**src/rtl/led_pattern_gen_pkg.sv**
```systemverilog
// Shared encodings for the LED pattern generator: display modes, bounce
// direction and the per-bit initial pattern of each mode.
package led_pattern_gen_pkg;

  typedef enum logic [1:0] {
    ModeBlink     = 2'b00,
    ModeAlternate = 2'b01,
    ModeChase     = 2'b10,
    ModeBounce    = 2'b11
  } mode_e;

  typedef enum logic {
    DirUp   = 1'b0,
    DirDown = 1'b1
  } dir_e;

  // Value of LED bit idx when a mode is (re)loaded.
  function automatic logic init_bit(mode_e mode, int unsigned idx);
    logic bit_val;
    case (mode)
      ModeBlink:     bit_val = 1'b1;
      ModeAlternate: bit_val = ((idx % 2) == 0);
      default:       bit_val = (idx == 0);
    endcase
    return bit_val;
  endfunction

endpackage

```
**src/rtl/tick_gen.sv**
```systemverilog
// Step prescaler: counts enabled cycles and flags the terminal count of the
// current step period (TICK_CYCLES >> Speed).
module tick_gen #(
  parameter int unsigned TICK_CYCLES = 50_000_000
) (
  input  logic       CLOCK_50,
  input  logic       Resetn,
  input  logic       Enable,
  input  logic [1:0] Speed,
  input  logic       Clear,
  output logic       Terminal
);

  localparam int unsigned CntW = $clog2(TICK_CYCLES);

  logic [CntW-1:0] count_q, count_d;
  logic [31:0]     limit;
  logic            at_limit;

  // Terminal uses >= so a Speed change that leaves the count past the new
  // limit still produces exactly one step on the next enabled edge.
  always_comb begin
    limit    = (TICK_CYCLES >> Speed) - 32'd1;
    at_limit = (32'(count_q) >= limit);
    Terminal = Enable && !Clear && at_limit;
    if (Clear || Terminal) begin
      count_d = '0;
    end else if (Enable) begin
      count_d = count_q + CntW'(1);
    end else begin
      count_d = count_q;
    end
  end

  // Count register.
  always_ff @(posedge CLOCK_50 or negedge Resetn) begin
    if (!Resetn) begin
      count_q <= '0;
    end else begin
      count_q <= count_d;
    end
  end

endmodule

```
**src/rtl/led_pattern_gen.sv**
```systemverilog
// LED pattern generator: blink, alternate, chase and bounce patterns stepped
// by a prescaled tick. LED and Tick are registered; a mode change reloads the
// pattern and restarts the prescaler.
module led_pattern_gen
  import led_pattern_gen_pkg::*;
#(
  parameter int unsigned NUM_LEDS    = 18,
  parameter int unsigned TICK_CYCLES = 50_000_000
) (
  input  logic                CLOCK_50,
  input  logic                Resetn,
  input  logic                Enable,
  input  logic [1:0]          Mode,
  input  logic [1:0]          Speed,
  output logic [NUM_LEDS-1:0] LED,
  output logic                Tick
);

  mode_e               mode_in, mode_q;
  dir_e                dir_q, step_dir;
  logic [NUM_LEDS-1:0] led_q, init_led, step_led, shifted;
  logic                mode_chg, terminal, tick_q;

  tick_gen #(
    .TICK_CYCLES(TICK_CYCLES)
  ) u_tick_gen (
    .CLOCK_50(CLOCK_50),
    .Resetn  (Resetn),
    .Enable  (Enable),
    .Speed   (Speed),
    .Clear   (mode_chg),
    .Terminal(terminal)
  );

  // Mode change detection and the initial pattern of the requested mode.
  always_comb begin
    mode_in  = mode_e'(Mode);
    mode_chg = (mode_in != mode_q);
    init_led = '0;
    for (int unsigned i = 0; i < NUM_LEDS; i++) begin
      init_led[i] = init_bit(mode_in, i);
    end
  end

  // Next pattern value for a step in the current mode.
  always_comb begin
    step_led = led_q;
    step_dir = dir_q;
    shifted  = '0;
    case (mode_q)
      ModeBlink, ModeAlternate: step_led = ~led_q;
      // With one LED the rotate degenerates to holding the value.
      ModeChase: step_led = (led_q << 1) | (led_q >> (NUM_LEDS - 1));
      ModeBounce: begin
        if (NUM_LEDS > 1) begin
          if (dir_q == DirUp) begin
            shifted = led_q << 1;
            if (shifted[NUM_LEDS-1]) step_dir = DirDown;
          end else begin
            shifted = led_q >> 1;
            if (shifted[0]) step_dir = DirUp;
          end
          step_led = shifted;
        end
      end
      default: ;
    endcase
  end

  // Pattern state; a mode change outranks a coincident terminal count.
  always_ff @(posedge CLOCK_50 or negedge Resetn) begin
    if (!Resetn) begin
      mode_q <= ModeBlink;
      dir_q  <= DirUp;
      led_q  <= '1;
      tick_q <= 1'b0;
    end else if (mode_chg) begin
      mode_q <= mode_in;
      dir_q  <= DirUp;
      led_q  <= init_led;
      tick_q <= 1'b0;
    end else if (terminal) begin
      dir_q  <= step_dir;
      led_q  <= step_led;
      tick_q <= 1'b1;
    end else begin
      tick_q <= 1'b0;
    end
  end

  assign LED  = led_q;
  assign Tick = tick_q;

endmodule

```
**config.mk**
```make
export PLATFORM = asap7
export DESIGN_NAME = led_pattern_gen
export DESIGN_NICKNAME = d
export VERILOG_FILES = /design/src/rtl/led_pattern_gen_pkg.sv /design/src/rtl/tick_gen.sv /design/src/rtl/led_pattern_gen.sv
export SDC_FILE = /design/constraint.sdc
export NUM_CORES = 1
export LEC_CHECK = 0
export BUFFER_PORTS_ARGS = -buffer_cell BUFx4_ASAP7_75t_R
export CAP_MARGIN = 20
export CORE_MARGIN = 1
export CORE_UTILIZATION = 55
export CORNER = TC
export CTS_CLUSTER_SIZE = 14
export DETAILED_ROUTE_END_ITERATION = 12
export GPL_TIMING_DRIVEN = 0
export PLACE_DENSITY_LB_ADDON = 0.08
export RECOVER_POWER = 100
export SLEW_MARGIN = 25
export SYNTH_ARGS = -nofsm -noshare
export SYNTH_HDL_FRONTEND = slang
export SYNTH_HIERARCHICAL = 1
export SYNTH_MINIMUM_KEEP_SIZE = 0
export SYNTH_SLANG_ARGS = --single-unit
```
**constraint.sdc**
```tcl
# times in ps, capacitances in fF
create_clock -name CLOCK_50 -period 410 [get_ports CLOCK_50]
set_input_delay 20.5 -clock CLOCK_50 [delete_from_list [all_inputs] [get_ports CLOCK_50]]
set_output_delay 20.5 -clock CLOCK_50 [all_outputs]
set_load 5 [all_outputs]
```
==> flow_summary_export.csv, run 1 <==
group,metric,value,unit
worst_setup_path,cp_data_required_time,452,ps
synthesis,synthFlopType,"DFFASRHQNx1",
global_routing,gr-usage-all-layers,0.0954,
place,gp_congestion,0.580,
floorplanning,pin_count,26,
floorplanning,die_h,11.6,um
global_routing,grt_pass1_wl,1.70,mm
clocking,clk_pin_slew,45,ps
drt,drt_wl_total,1.05,mm
finish,nets,490,
synthesis,postSynthRegisterBits,48,
finish,nFillCells,507,
sta,final-hold-violation-count,0,
sta,max_slew_margin,0.298,
place,portBuffers,23,
place,place_inst,517,
floorplanning,die_w,11.6,um
global_routing,grt_pass1_vias,3680,
finish,antenna_cells,0,
status,outcome,"finished, final reports clean",
drt,drt_iter0_markers,75,
sta,rsz0062_at_grt,"false",
sta,post-route-min-period,400,ps
clocking,cts_tree,"built",
sta,timing.final.ws_setup,9.63,ps
synthesis,async_flop_share,1.00,
sta,tightest_slew,225,ps
floorplanning,core-area,89.8,um^2
synthesis,synth_top_area_share,0.361,
synthesis,netlist_area,50.4,um^2
clocking,htreeDepth,2,
synthesis,synth_seq_area_share,0.361,
worst_setup_path,cp_slowest_cell,"DFFASRHQNx1",
power_and_ir_drop,clkPwrFrac,0.253,
synthesis,synth_top_area_cell,"DFFASRHQNx1",
power_and_ir_drop,switching_power,0.000107,W
sta,slew_violations,0,
worst_setup_path,cpMostUsedCell,"OA21x2",
synthesis,synthAdderAreaFrac,0.00260,
worst_setup_path,path_max_fanout,9,
drt,drt-m2-wl,368,um
drt,routed_via_density,7.18,
finish,drive_gt1_frac,0.379,
clocking,cts_buffers,5,
synthesis,synthSimpleGateAreaFrac,0.269,
synthesis,yosys-top-cells-area,"DFFASRHQNx1, AO21x1, OR3x1",
sta,fin_skew,7.05,ps
clocking,cts.sinks,48,
synthesis,ys_types,42,
place,dp_slack,-47.1,ps
drt,drc,0,
synthesis,synth_comb_area_leader,"simple AND/OR/NAND/NOR gates",
power_and_ir_drop,p_comb_frac,0.351,
place,place.detailed.hpwl,745,um
drt,ant_nets,0,
floorplanning,dieArea,134,um^2
drt,route.vias.total,3968,
power_and_ir_drop,vdd_drop_max,1.64,mV
sta,finalCritPeriodShare,0.977,
worst_setup_path,cp.arrival,442,ps
power_and_ir_drop,power_density,4580,nW/um^2
power_and_ir_drop,power.internal,0.000167,W
finish,final_cells,553,
worst_setup_path,critical_path_class,"reg2reg",
clocking,clk_path_buf_depth,2,
power_and_ir_drop,total_power,0.000274,W
power_and_ir_drop,p_sw_frac,0.392,
worst_setup_path,slowest_delay,80,ps
worst_setup_path,crit_chain,"XOR2x2, OR5x1, AND3x1, OA222x2, OA21x2, OA21x2, NOR2x2, OA21x2, OAI22x1, OA33x2",
clocking,clock_latency,58,ps
min_path,hold_path_class,"in2reg",
synthesis,postSynthAreaPerCell,0.133,um^2
clocking,clockRootBuffer,"BUFx2",
synthesis,syn_inst,378,
floorplanning,start_util,0.561,
drt,m3_length,585,um
drt,first_pass_iters,4,
synthesis,yosys_warnings,33,
sta,whs,3.66,ps
finish,area_delta_synth_final,18.7,%
sta,clock.fmax,2500,MHz
global_routing,grt_overflow,0,
synthesis,synth_compound_area_frac,0.202,
synthesis,synthXorXnorAreaFrac,0.0711,
drt,routedWlPerCell,1.90,um
floorplanning,rows,35,
finish,layout_common_cells,"DFFASRHQNx1, TIEHIx1, INVx1",
worst_setup_path,start_kind,"flip-flop",
global_routing,grt_max_degree,43,
job,maxCapViolCount,0,
power_and_ir_drop,pwr-share-seq,0.396,
worst_setup_path,cp-end-kind,"flip-flop",
drt,wl_m4,74,um
sta,setup_viol,0,
power_and_ir_drop,p_leak,49.5,nW
[final cells by class]
| type | instances | area [um^2] | share of cell area |
|---|---|---|---|
| Tap cell | 70 | 2.04 | 0.0341 |
| Sequential cell | 48 | 18.2 | 0.304 |
| Tie cell | 48 | 2.10 | 0.0351 |
| Multi-Input combinational cell | 260 | 27.5 | 0.460 |
| Clock buffer | 7 | 0.642 | 0.0107 |
| Buffer | 27 | 2.65 | 0.0443 |
| Timing Repair Buffer | 53 | 4.80 | 0.0802 |
| Inverter | 40 | 1.88 | 0.0314 |
[flip-flops by register name, summed over array words and instances (netlist names)]
register / cells
LED: 18
Tick: 1
dir_q: 1
mode_q: 2
u_tick_gen/count_q: 26
[Yosys cell counts, types with 3 or more instances]
master       number
OR4x1            22
OAI21x1          12
OA21x2           20
BUFx6f            4
BUFx2            16
OA211x2           5
OR5x1             5
NAND2x1          18
XNOR2x2           8
OA33x2            9
AND4x1           11
XOR2x2           10
BUFx3             5
INVx1            38
AND2x2           20
DFFASRHQNx1      48
OR3x1            34
NOR2x1            5
OR2x2             8
AND3x1           13
AO221x1           3
AO21x1           35
AOI21x1           3
[power groups by stage]
stage	clock network (W)	logic, W	registers (W)
after global routing	0.0000734	0.000100	0.000109
after floorplan	0	0.0000680	0.000111
after detailed placement	0	0.0000925	0.000113
after global placement	0	0.0000921	0.000112
after CTS	0.0000702	0.0000971	0.000108
final	0.0000691	0.0000962	0.000108
[logic make-up after synthesis]
| logic type | count (synthesis) |
|---|---|
| other | 2 |
| adder cells (fa/ha/maj) | 1 |
| AO/OA/AOI/OAI | 93 |
| flip-flops | 48 |
| XOR/XNOR | 22 |
| AND/OR/NAND/NOR | 144 |
| buffers and inverters | 68 |
[layer usage]
metal / track usage / vias to the layer above / share of wire
M1: - / 1490 / -
M2: 0.203 / 2224 / 0.35
M4: 0.0166 / 24 / 0.071
M6: 0 / 0 / 0
M3: 0.223 / 230 / 0.56
M5: 0.0163 / 0 / 0.018
M7: 0 / - / 0
[worst max-delay path, delay by kind of cell, from the launching register on]
family                    cells  cell delay (ps)
xor gates and xnor gates      1               42
and+or+nand+nor               3               67
AOI/OAI and AO/OA             6              194
DFF                           1               80
[path summary, 6_finish.rpt]
| path | cells after the start | from | slack, ps | end |
|---|---|---|---|---|
| hold reg to reg | 2 | u_tick_gen/count_q[5]$_DFFE_PN0P_ | 76 | u_tick_gen/count_q[5]$_DFFE_PN0P_ |
| setup reg to reg | 10 | u_tick_gen/count_q[13]$_DFFE_PN0P_ | 10 | LED[7]$_DFFE_PN1P_ |
| max in group asynchronous | 4 | Resetn | 278 | u_tick_gen/count_q[16]$_DFFE_PN0P_ |
| hold / removal | 3 | Mode[1] | 4 | mode_q[1]$_DFFE_PN0P_ |
| min in group asynchronous | 3 | Resetn | 32 | u_tick_gen/count_q[19]$_DFFE_PN0P_ |
| setup / recovery | 10 | u_tick_gen/count_q[13]$_DFFE_PN0P_ | 10 | LED[7]$_DFFE_PN1P_ |
[through the flow]
stage          setup TNS [ps]  utilization  cell area (um^2)
3_5_place_dp             -373        0.633              56.9
6_report                    0        0.666              59.8
4_1_cts                     0        0.660              59.3
5_1_grt                     0        0.666              59.8
2_1_floorplan           -91.1            -              52.5
3_3_place_gp             -323        0.633              56.9
[timing repair]
action / in CTS / in global routing
hold buffers: 5 / 1
setup endpoints to repair: 29 / 5
resized for setup: 4 / 3
setup buffers: 15 / 9
pin swaps: 6 / 7
hold endpoints to repair: 36 / 1
Note: power is estimated with default switching activity, not from simulation.
==> run 2, diff against run 1 <==
--- a/config.mk
+++ b/config.mk
@@ -15,6 +15,7 @@
 export GPL_TIMING_DRIVEN = 0
 export PLACE_DENSITY_LB_ADDON = 0.08
 export RECOVER_POWER = 100
+export SETUP_SLACK_MARGIN = 30.0
 export SLEW_MARGIN = 25
 export SYNTH_ARGS = -nofsm -noshare
 export SYNTH_HDL_FRONTEND = slang
==> run 2 against run 1 <==
Effect of this change:
- global-route usage increased by 0.56 points
- critical path type unchanged
- routed wire length rose by 6.9%
- clock skew shrank 0.48 ps
- combinational power rose by 2.7%
==> flow_summary_export.csv, run 2 (same netlist as run 1, synthesis figures left out) <==
group,metric,value,unit
clocking,cts_buffers,5,
place,place_inst,517,
finish,top_register,"u_tick_gen/count_q",
floorplanning,pin_count,26,
power_and_ir_drop,power_density,4630,nW/um^2
min_path,hold_path_class,"in2reg",
power_and_ir_drop,p_leak,51.5,nW
clocking,cts_tree,"built",
job,maxCapViolCount,0,
place,portBuffers,23,
sta,timing.final.ws_setup,2.75,ps
sta,rsz0062_at_grt,"true",
sta,finalCritPeriodShare,0.993,
floorplanning,die_h,11.6,um
worst_setup_path,cp_slowest_cell,"DFFASRHQNx1",
floorplanning,core-area,89.8,um^2
place,dp_slack,-51.2,ps
sta,setup_viol,0,
finish,seqCellArea,18.2,um^2
clocking,clk_path_buf_depth,2,
power_and_ir_drop,vdd_drop_max,1.49,mV
drt,first_pass_iters,4,
clocking,htreeDepth,2,
worst_setup_path,critical_path_class,"reg2reg",
finish,final_cells,558,
worst_setup_path,path_max_fanout,8,
drt,ant_nets,0,
floorplanning,die_w,11.6,um
worst_setup_path,crit_chain,"XOR2x1, AND2x4, INVx4, BUFx12f, NOR2x2, OR4x2, OR2x2, OR3x1, BUFx6f, OR4x1, XOR2x2, AND2x2",
status,outcome,"finished, final reports clean",
global_routing,grt_max_degree,32,
place,gp_congestion,0.562,
drt,drt_iter0_markers,186,
drt,drt_wl_total,1.12,mm
global_routing,grt_pass1_wl,1.78,mm
drt,route.vias.total,4072,
clocking,cts.sinks,48,
finish,multi_input_area,27.7,um^2
worst_setup_path,slowest_delay,75,ps
sta,post-route-min-period,407,ps
sta,slew_violations,0,
finish,largest_reg_flops,26,
drt,routedWlPerCell,2.01,um
sta,tightest_slew,171,ps
floorplanning,start_util,0.561,
place,place.detailed.hpwl,739,um
finish,layout_common_cells,"DFFASRHQNx1, TIEHIx1, INVx1",
finish,nets,494,
global_routing,grt_pass1_vias,3747,
worst_setup_path,cp-end-kind,"flip-flop",
sta,max_slew_margin,0.464,
sta,clock.fmax,2460,MHz
worst_setup_path,cp_data_required_time,455,ps
drt,drc,0,
floorplanning,rows,35,
clocking,clock_latency,59,ps
finish,nFillCells,529,
worst_setup_path,cp.arrival,452,ps
finish,antenna_cells,0,
drt,routed_via_density,7.30,
global_routing,gr-usage-all-layers,0.101,
finish,drive_gt1_frac,0.383,
clocking,clockRootBuffer,"BUFx2",
global_routing,grt_overflow,0,
floorplanning,dieArea,134,um^2
finish,area_delta_synth_final,20.5,%
sta,fin_skew,6.57,ps
clocking,clk_pin_slew,46,ps
worst_setup_path,start_kind,"flip-flop",
sta,final-hold-violation-count,0,
sta,tns,0,ps
## run 2: changes by cell type in the layout (fill, tap and decap cells not counted), sizes merged
| cell | change |
|---|---|
| BUF | +2 |
| INV | +2 |
| OAI22 | +1 |
## run 2: power breakdown
| part | leakage, nW | switching (W) | internal, W |
|---|---|---|---|
| Clock | 0.827 | 0.0000488 | 0.0000250 |
| Sequential | 7.53 | 0.00000761 | 0.000101 |
| Combinational | 43.1 | 0.0000571 | 0.0000417 |
## run 2: critical path, delay by kind of cell (launching register included)
kind          cells  cell delay [ps]
simple gates      7              200
xor+xnor          2               66
flops             1               75
buf+inv           3               49
## run 2: path summary, 6_finish.rpt
kind	to	slack (ps)	cells past startpoint	start
hold reg to reg	Tick$_DFF_PN0_	76	2	mode_q[0]$_DFFE_PN0P_
max in group asynchronous	u_tick_gen/count_q[15]$_DFFE_PN0P_	274	4	Resetn
setup / recovery	u_tick_gen/count_q[19]$_DFFE_PN0P_	3	12	mode_q[0]$_DFFE_PN0P_
min in group asynchronous	u_tick_gen/count_q[12]$_DFFE_PN0P_	22	3	Resetn
hold / removal	mode_q[0]$_DFFE_PN0P_	4	3	Mode[0]
setup reg to reg	u_tick_gen/count_q[19]$_DFFE_PN0P_	3	12	mode_q[0]$_DFFE_PN0P_
## run 2: layout make-up
cell class              instances  share of cell area
flip-flops and latches         48               0.300
tie cells                      48              0.0346
repair buffers                 55              0.0845
plain buffers                  28              0.0485
inverters                      40              0.0307
clock buffers                   6             0.00936
well taps                      70              0.0336
clock inverters                 2             0.00264
multi-input cells             261               0.457
## run 2: routing by layer
metal	vias up	track usage	wire [um]
M7	-	0	0
M6	0	0	0
M5	0	0.0219	26
M4	32	0.0169	108
M3	303	0.232	620
M2	2234	0.217	366
M1	1503	-	-
## run 2: per-stage QoR
stage / hold WS (ps) / utilization / power, W / instance area, um^2
after floorplan: -6.17 / - / 0.000179 / 52.5
after global placement: 50.6 / 0.633 / 0.000205 / 56.9
after detailed placement: 50.7 / 0.633 / 0.000205 / 56.9
after CTS: 0.672 / 0.672 / 0.000280 / 60.4
after global routing: 1.66 / 0.676 / 0.000289 / 60.7
final: 4.43 / 0.676 / 0.000281 / 60.7
## run 2: timing repair
item                       in CTS  in global routing
resized for setup               8                  3
hold buffers                    5                  1
hold endpoints to repair       46                  1
setup buffers                  23                  1
gates cloned                    2                  1
setup endpoints to repair      35                 28
pin swaps                      34                  6
==> run 3, diff against run 2 <==
--- a/config.mk
+++ b/config.mk
@@ -8,7 +8,7 @@
 export BUFFER_PORTS_ARGS = -buffer_cell BUFx4_ASAP7_75t_R
 export CAP_MARGIN = 20
 export CORE_MARGIN = 1
-export CORE_UTILIZATION = 55
+export CORE_UTILIZATION = 50
 export CORNER = TC
 export CTS_CLUSTER_SIZE = 14
 export DETAILED_ROUTE_END_ITERATION = 12
==> run 3 against run 2 <==
Effect of this change:
- the flow now finishes with violations (setup timing)
- die area increased by 8.2%
- combinational power decreased by 0.8%
- worst hold slack got worse by 0.18 ps
- sequential share of layout area decreased by 0.065 points
- non-clock buffer count decreased by 2
- register-to-register slack got worse by 4 ps
- utilization decreased by 4.9 points
- largest cell class unchanged
- highest routed layer unchanged
==> flow_summary_export.csv, run 3 (same netlist as run 1, synthesis figures left out) <==
group,metric,value,unit
floorplanning,die_w,12.0,um
sta,max_slew_margin,0.451,
finish,multi_input_area,27.7,um^2
drt,drc,0,
min_path,holdCritStartpoint,"Mode[1]",
global_routing,grt_max_degree,30,
finish,drive_gt1_frac,0.384,
worst_setup_path,start_kind,"flip-flop",
min_path,min_path_cells,3,
status,outcome,"finished with violations",
sta,rsz0062_at_grt,"true",
worst_setup_path,r2r_end,"LED[3]$_DFFE_PN1P_",
power_and_ir_drop,vdd_drop_max,1.87,mV
drt,drt_iter0_markers,127,
drt,ant_nets,0,
clocking,clock_latency,59,ps
floorplanning,core-area,97.1,um^2
drt,drt_wl_total,1.10,mm
clocking,cts_buffers,5,
finish,antenna_cells,0,
floorplanning,start_util,0.519,
sta,timing.final.ws_setup,-1.46,ps
worst_setup_path,r2r_slack,-1,ps
drt,first_pass_iters,4,
worst_setup_path,cp_data_required_time,465,ps
finish,seqCellArea,18.2,um^2
finish,nFillCells,557,
clocking,htreeDepth,2,
clocking,cts.sinks,48,
job,maxCapViolCount,0,
finish,top_register,"u_tick_gen/count_q",
worst_setup_path,cp-end-kind,"flip-flop",
global_routing,grt_overflow,0,
drt,routedWlPerCell,1.98,um
floorplanning,rows,36,
finish,layout_common_cells,"DFFASRHQNx1, TIEHIx1, INVx1",
clocking,cts_tree,"built",
min_path,whs_endpoint,"mode_q[1]$_DFFE_PN0P_",
drt,routed_via_density,7.22,
worst_setup_path,cp.arrival,467,ps
global_routing,grt_pass1_vias,3555,
drt,route.vias.total,4022,
sta,setup_viol,9,
power_and_ir_drop,p_leak,52.2,nW
place,portBuffers,23,
floorplanning,dieArea,145,um^2
power_and_ir_drop,power_density,4590,nW/um^2
floorplanning,pin_count,26,
sta,final-hold-violation-count,0,
place,gp_congestion,0.548,
worst_setup_path,path_max_fanout,9,
sta,finalCritPeriodShare,1.00,
clocking,clk_pin_slew,49,ps
finish,utilization,0.627,
global_routing,grt_pass1_wl,1.74,mm
floorplanning,die_h,12.0,um
min_path,hold_path_class,"in2reg",
finish,area_delta_synth_final,20.7,%
status,violations,"setup timing",
clocking,clk_path_buf_depth,2,
worst_setup_path,critical_path_class,"reg2reg",
finish,largest_reg_flops,26,
sta,clock.fmax,2430,MHz
sta,post-route-min-period,411,ps
worst_setup_path,reg2reg_depth,11,
sta,fin_skew,8.21,ps
finish,nets,491,
place,place.detailed.hpwl,769,um
worst_setup_path,regToRegStartpoint,"u_tick_gen/count_q[1]$_DFFE_PN0P_",
global_routing,gr-usage-all-layers,0.0914,
power_and_ir_drop,total_power,0.000279,W
clocking,clockRootBuffer,"BUFx2",
sta,slew_violations,0,
sta,tightest_slew,176,ps
==> run 3: report_power, final <==
group / switching (W) / internal (W) / leakage, nW / total (W)
Combinational: 0.0000566 / 0.0000413 / 43.8 / 0.0000980
Sequential: 0.00000805 / 0.000101 / 7.53 / 0.000109
Clock: 0.0000473 / 0.0000250 / 0.827 / 0.0000723
Total: 0.000112 / 0.000167 / 52.2 / 0.000279
==> run 3: worst max path at each step <==
stage	from	end	depth (start not counted)
final	u_tick_gen/count_q[1]$_DFFE_PN0P_	LED[3]$_DFFE_PN1P_	11
after global routing	mode_q[1]$_DFFE_PN0P_	u_tick_gen/count_q[19]$_DFFE_PN0P_	12
after CTS	mode_q[0]$_DFFE_PN0P_	u_tick_gen/count_q[19]$_DFFE_PN0P_	12
after detailed placement	mode_q[0]$_DFFE_PN0P_	u_tick_gen/count_q[19]$_DFFE_PN0P_	12
after global placement	mode_q[0]$_DFFE_PN0P_	u_tick_gen/count_q[19]$_DFFE_PN0P_	12
after floorplan	mode_q[0]$_DFFE_PN0P_	u_tick_gen/count_q[19]$_DFFE_PN0P_	12
==> run 3: stage by stage <==
stage / std cells / setup TNS (ps) / hold slack, ps / instance area [um^2] / setup WS [ps]
6_report: 557 / -6.94 / 4.25 / 60.9 / -1.46
5_1_grt: 557 / -126 / 0.755 / 60.9 / -11.1
4_1_cts: 549 / 0 / 0.868 / 59.9 / 2.98
3_5_place_dp: 519 / -321 / 50.4 / 56.9 / -49.6
3_3_place_gp: 519 / -301 / 50.8 / 56.9 / -50.6
2_1_floorplan: 424 / -91.0 / -6.17 / 52.5 / -22.6
==> run 3: repair_timing <==
action,4_1_cts,5_1_grt
hold buffers,5,1
gates resized for setup,9,11
gates cloned,1,0
hold endpoints to repair,40,1
setup buffers,16,7
pin swaps,22,24
endpoints found under the setup margin,35,32
==> run 3: worst max-delay path, cell delays in order (launching register included) <==
cell and delay (ps):
DFFASRHQNx1 83, OR4x1 49, AO21x1 25, AO221x1 30, AO221x1 32, OA21x2 26, OA21x2 29, NOR2x2 18
INVx3 13, OA211x2 40, BUFx6f 22, OA33x2 37
==> run 3: area by class of cell <==
type,instances,area share
buffer,28,0.0481
clock buffer,6,0.00934
clock inverter,2,0.00263
inverter,40,0.0307
multi-input combinational,260,0.455
sequential,48,0.299
tap,72,0.0345
tie,48,0.0345
timing repair buffer,53,0.0862
==> run 3: routing by layer <==
metal	vias to the layer above	wire length, um	GRT usage
M7	-	0	0
M6	0	0	0
M5	0	24	0.0202
M4	27	107	0.0147
M3	269	522	0.176
M2	2232	449	0.235
M1	1494	-	-
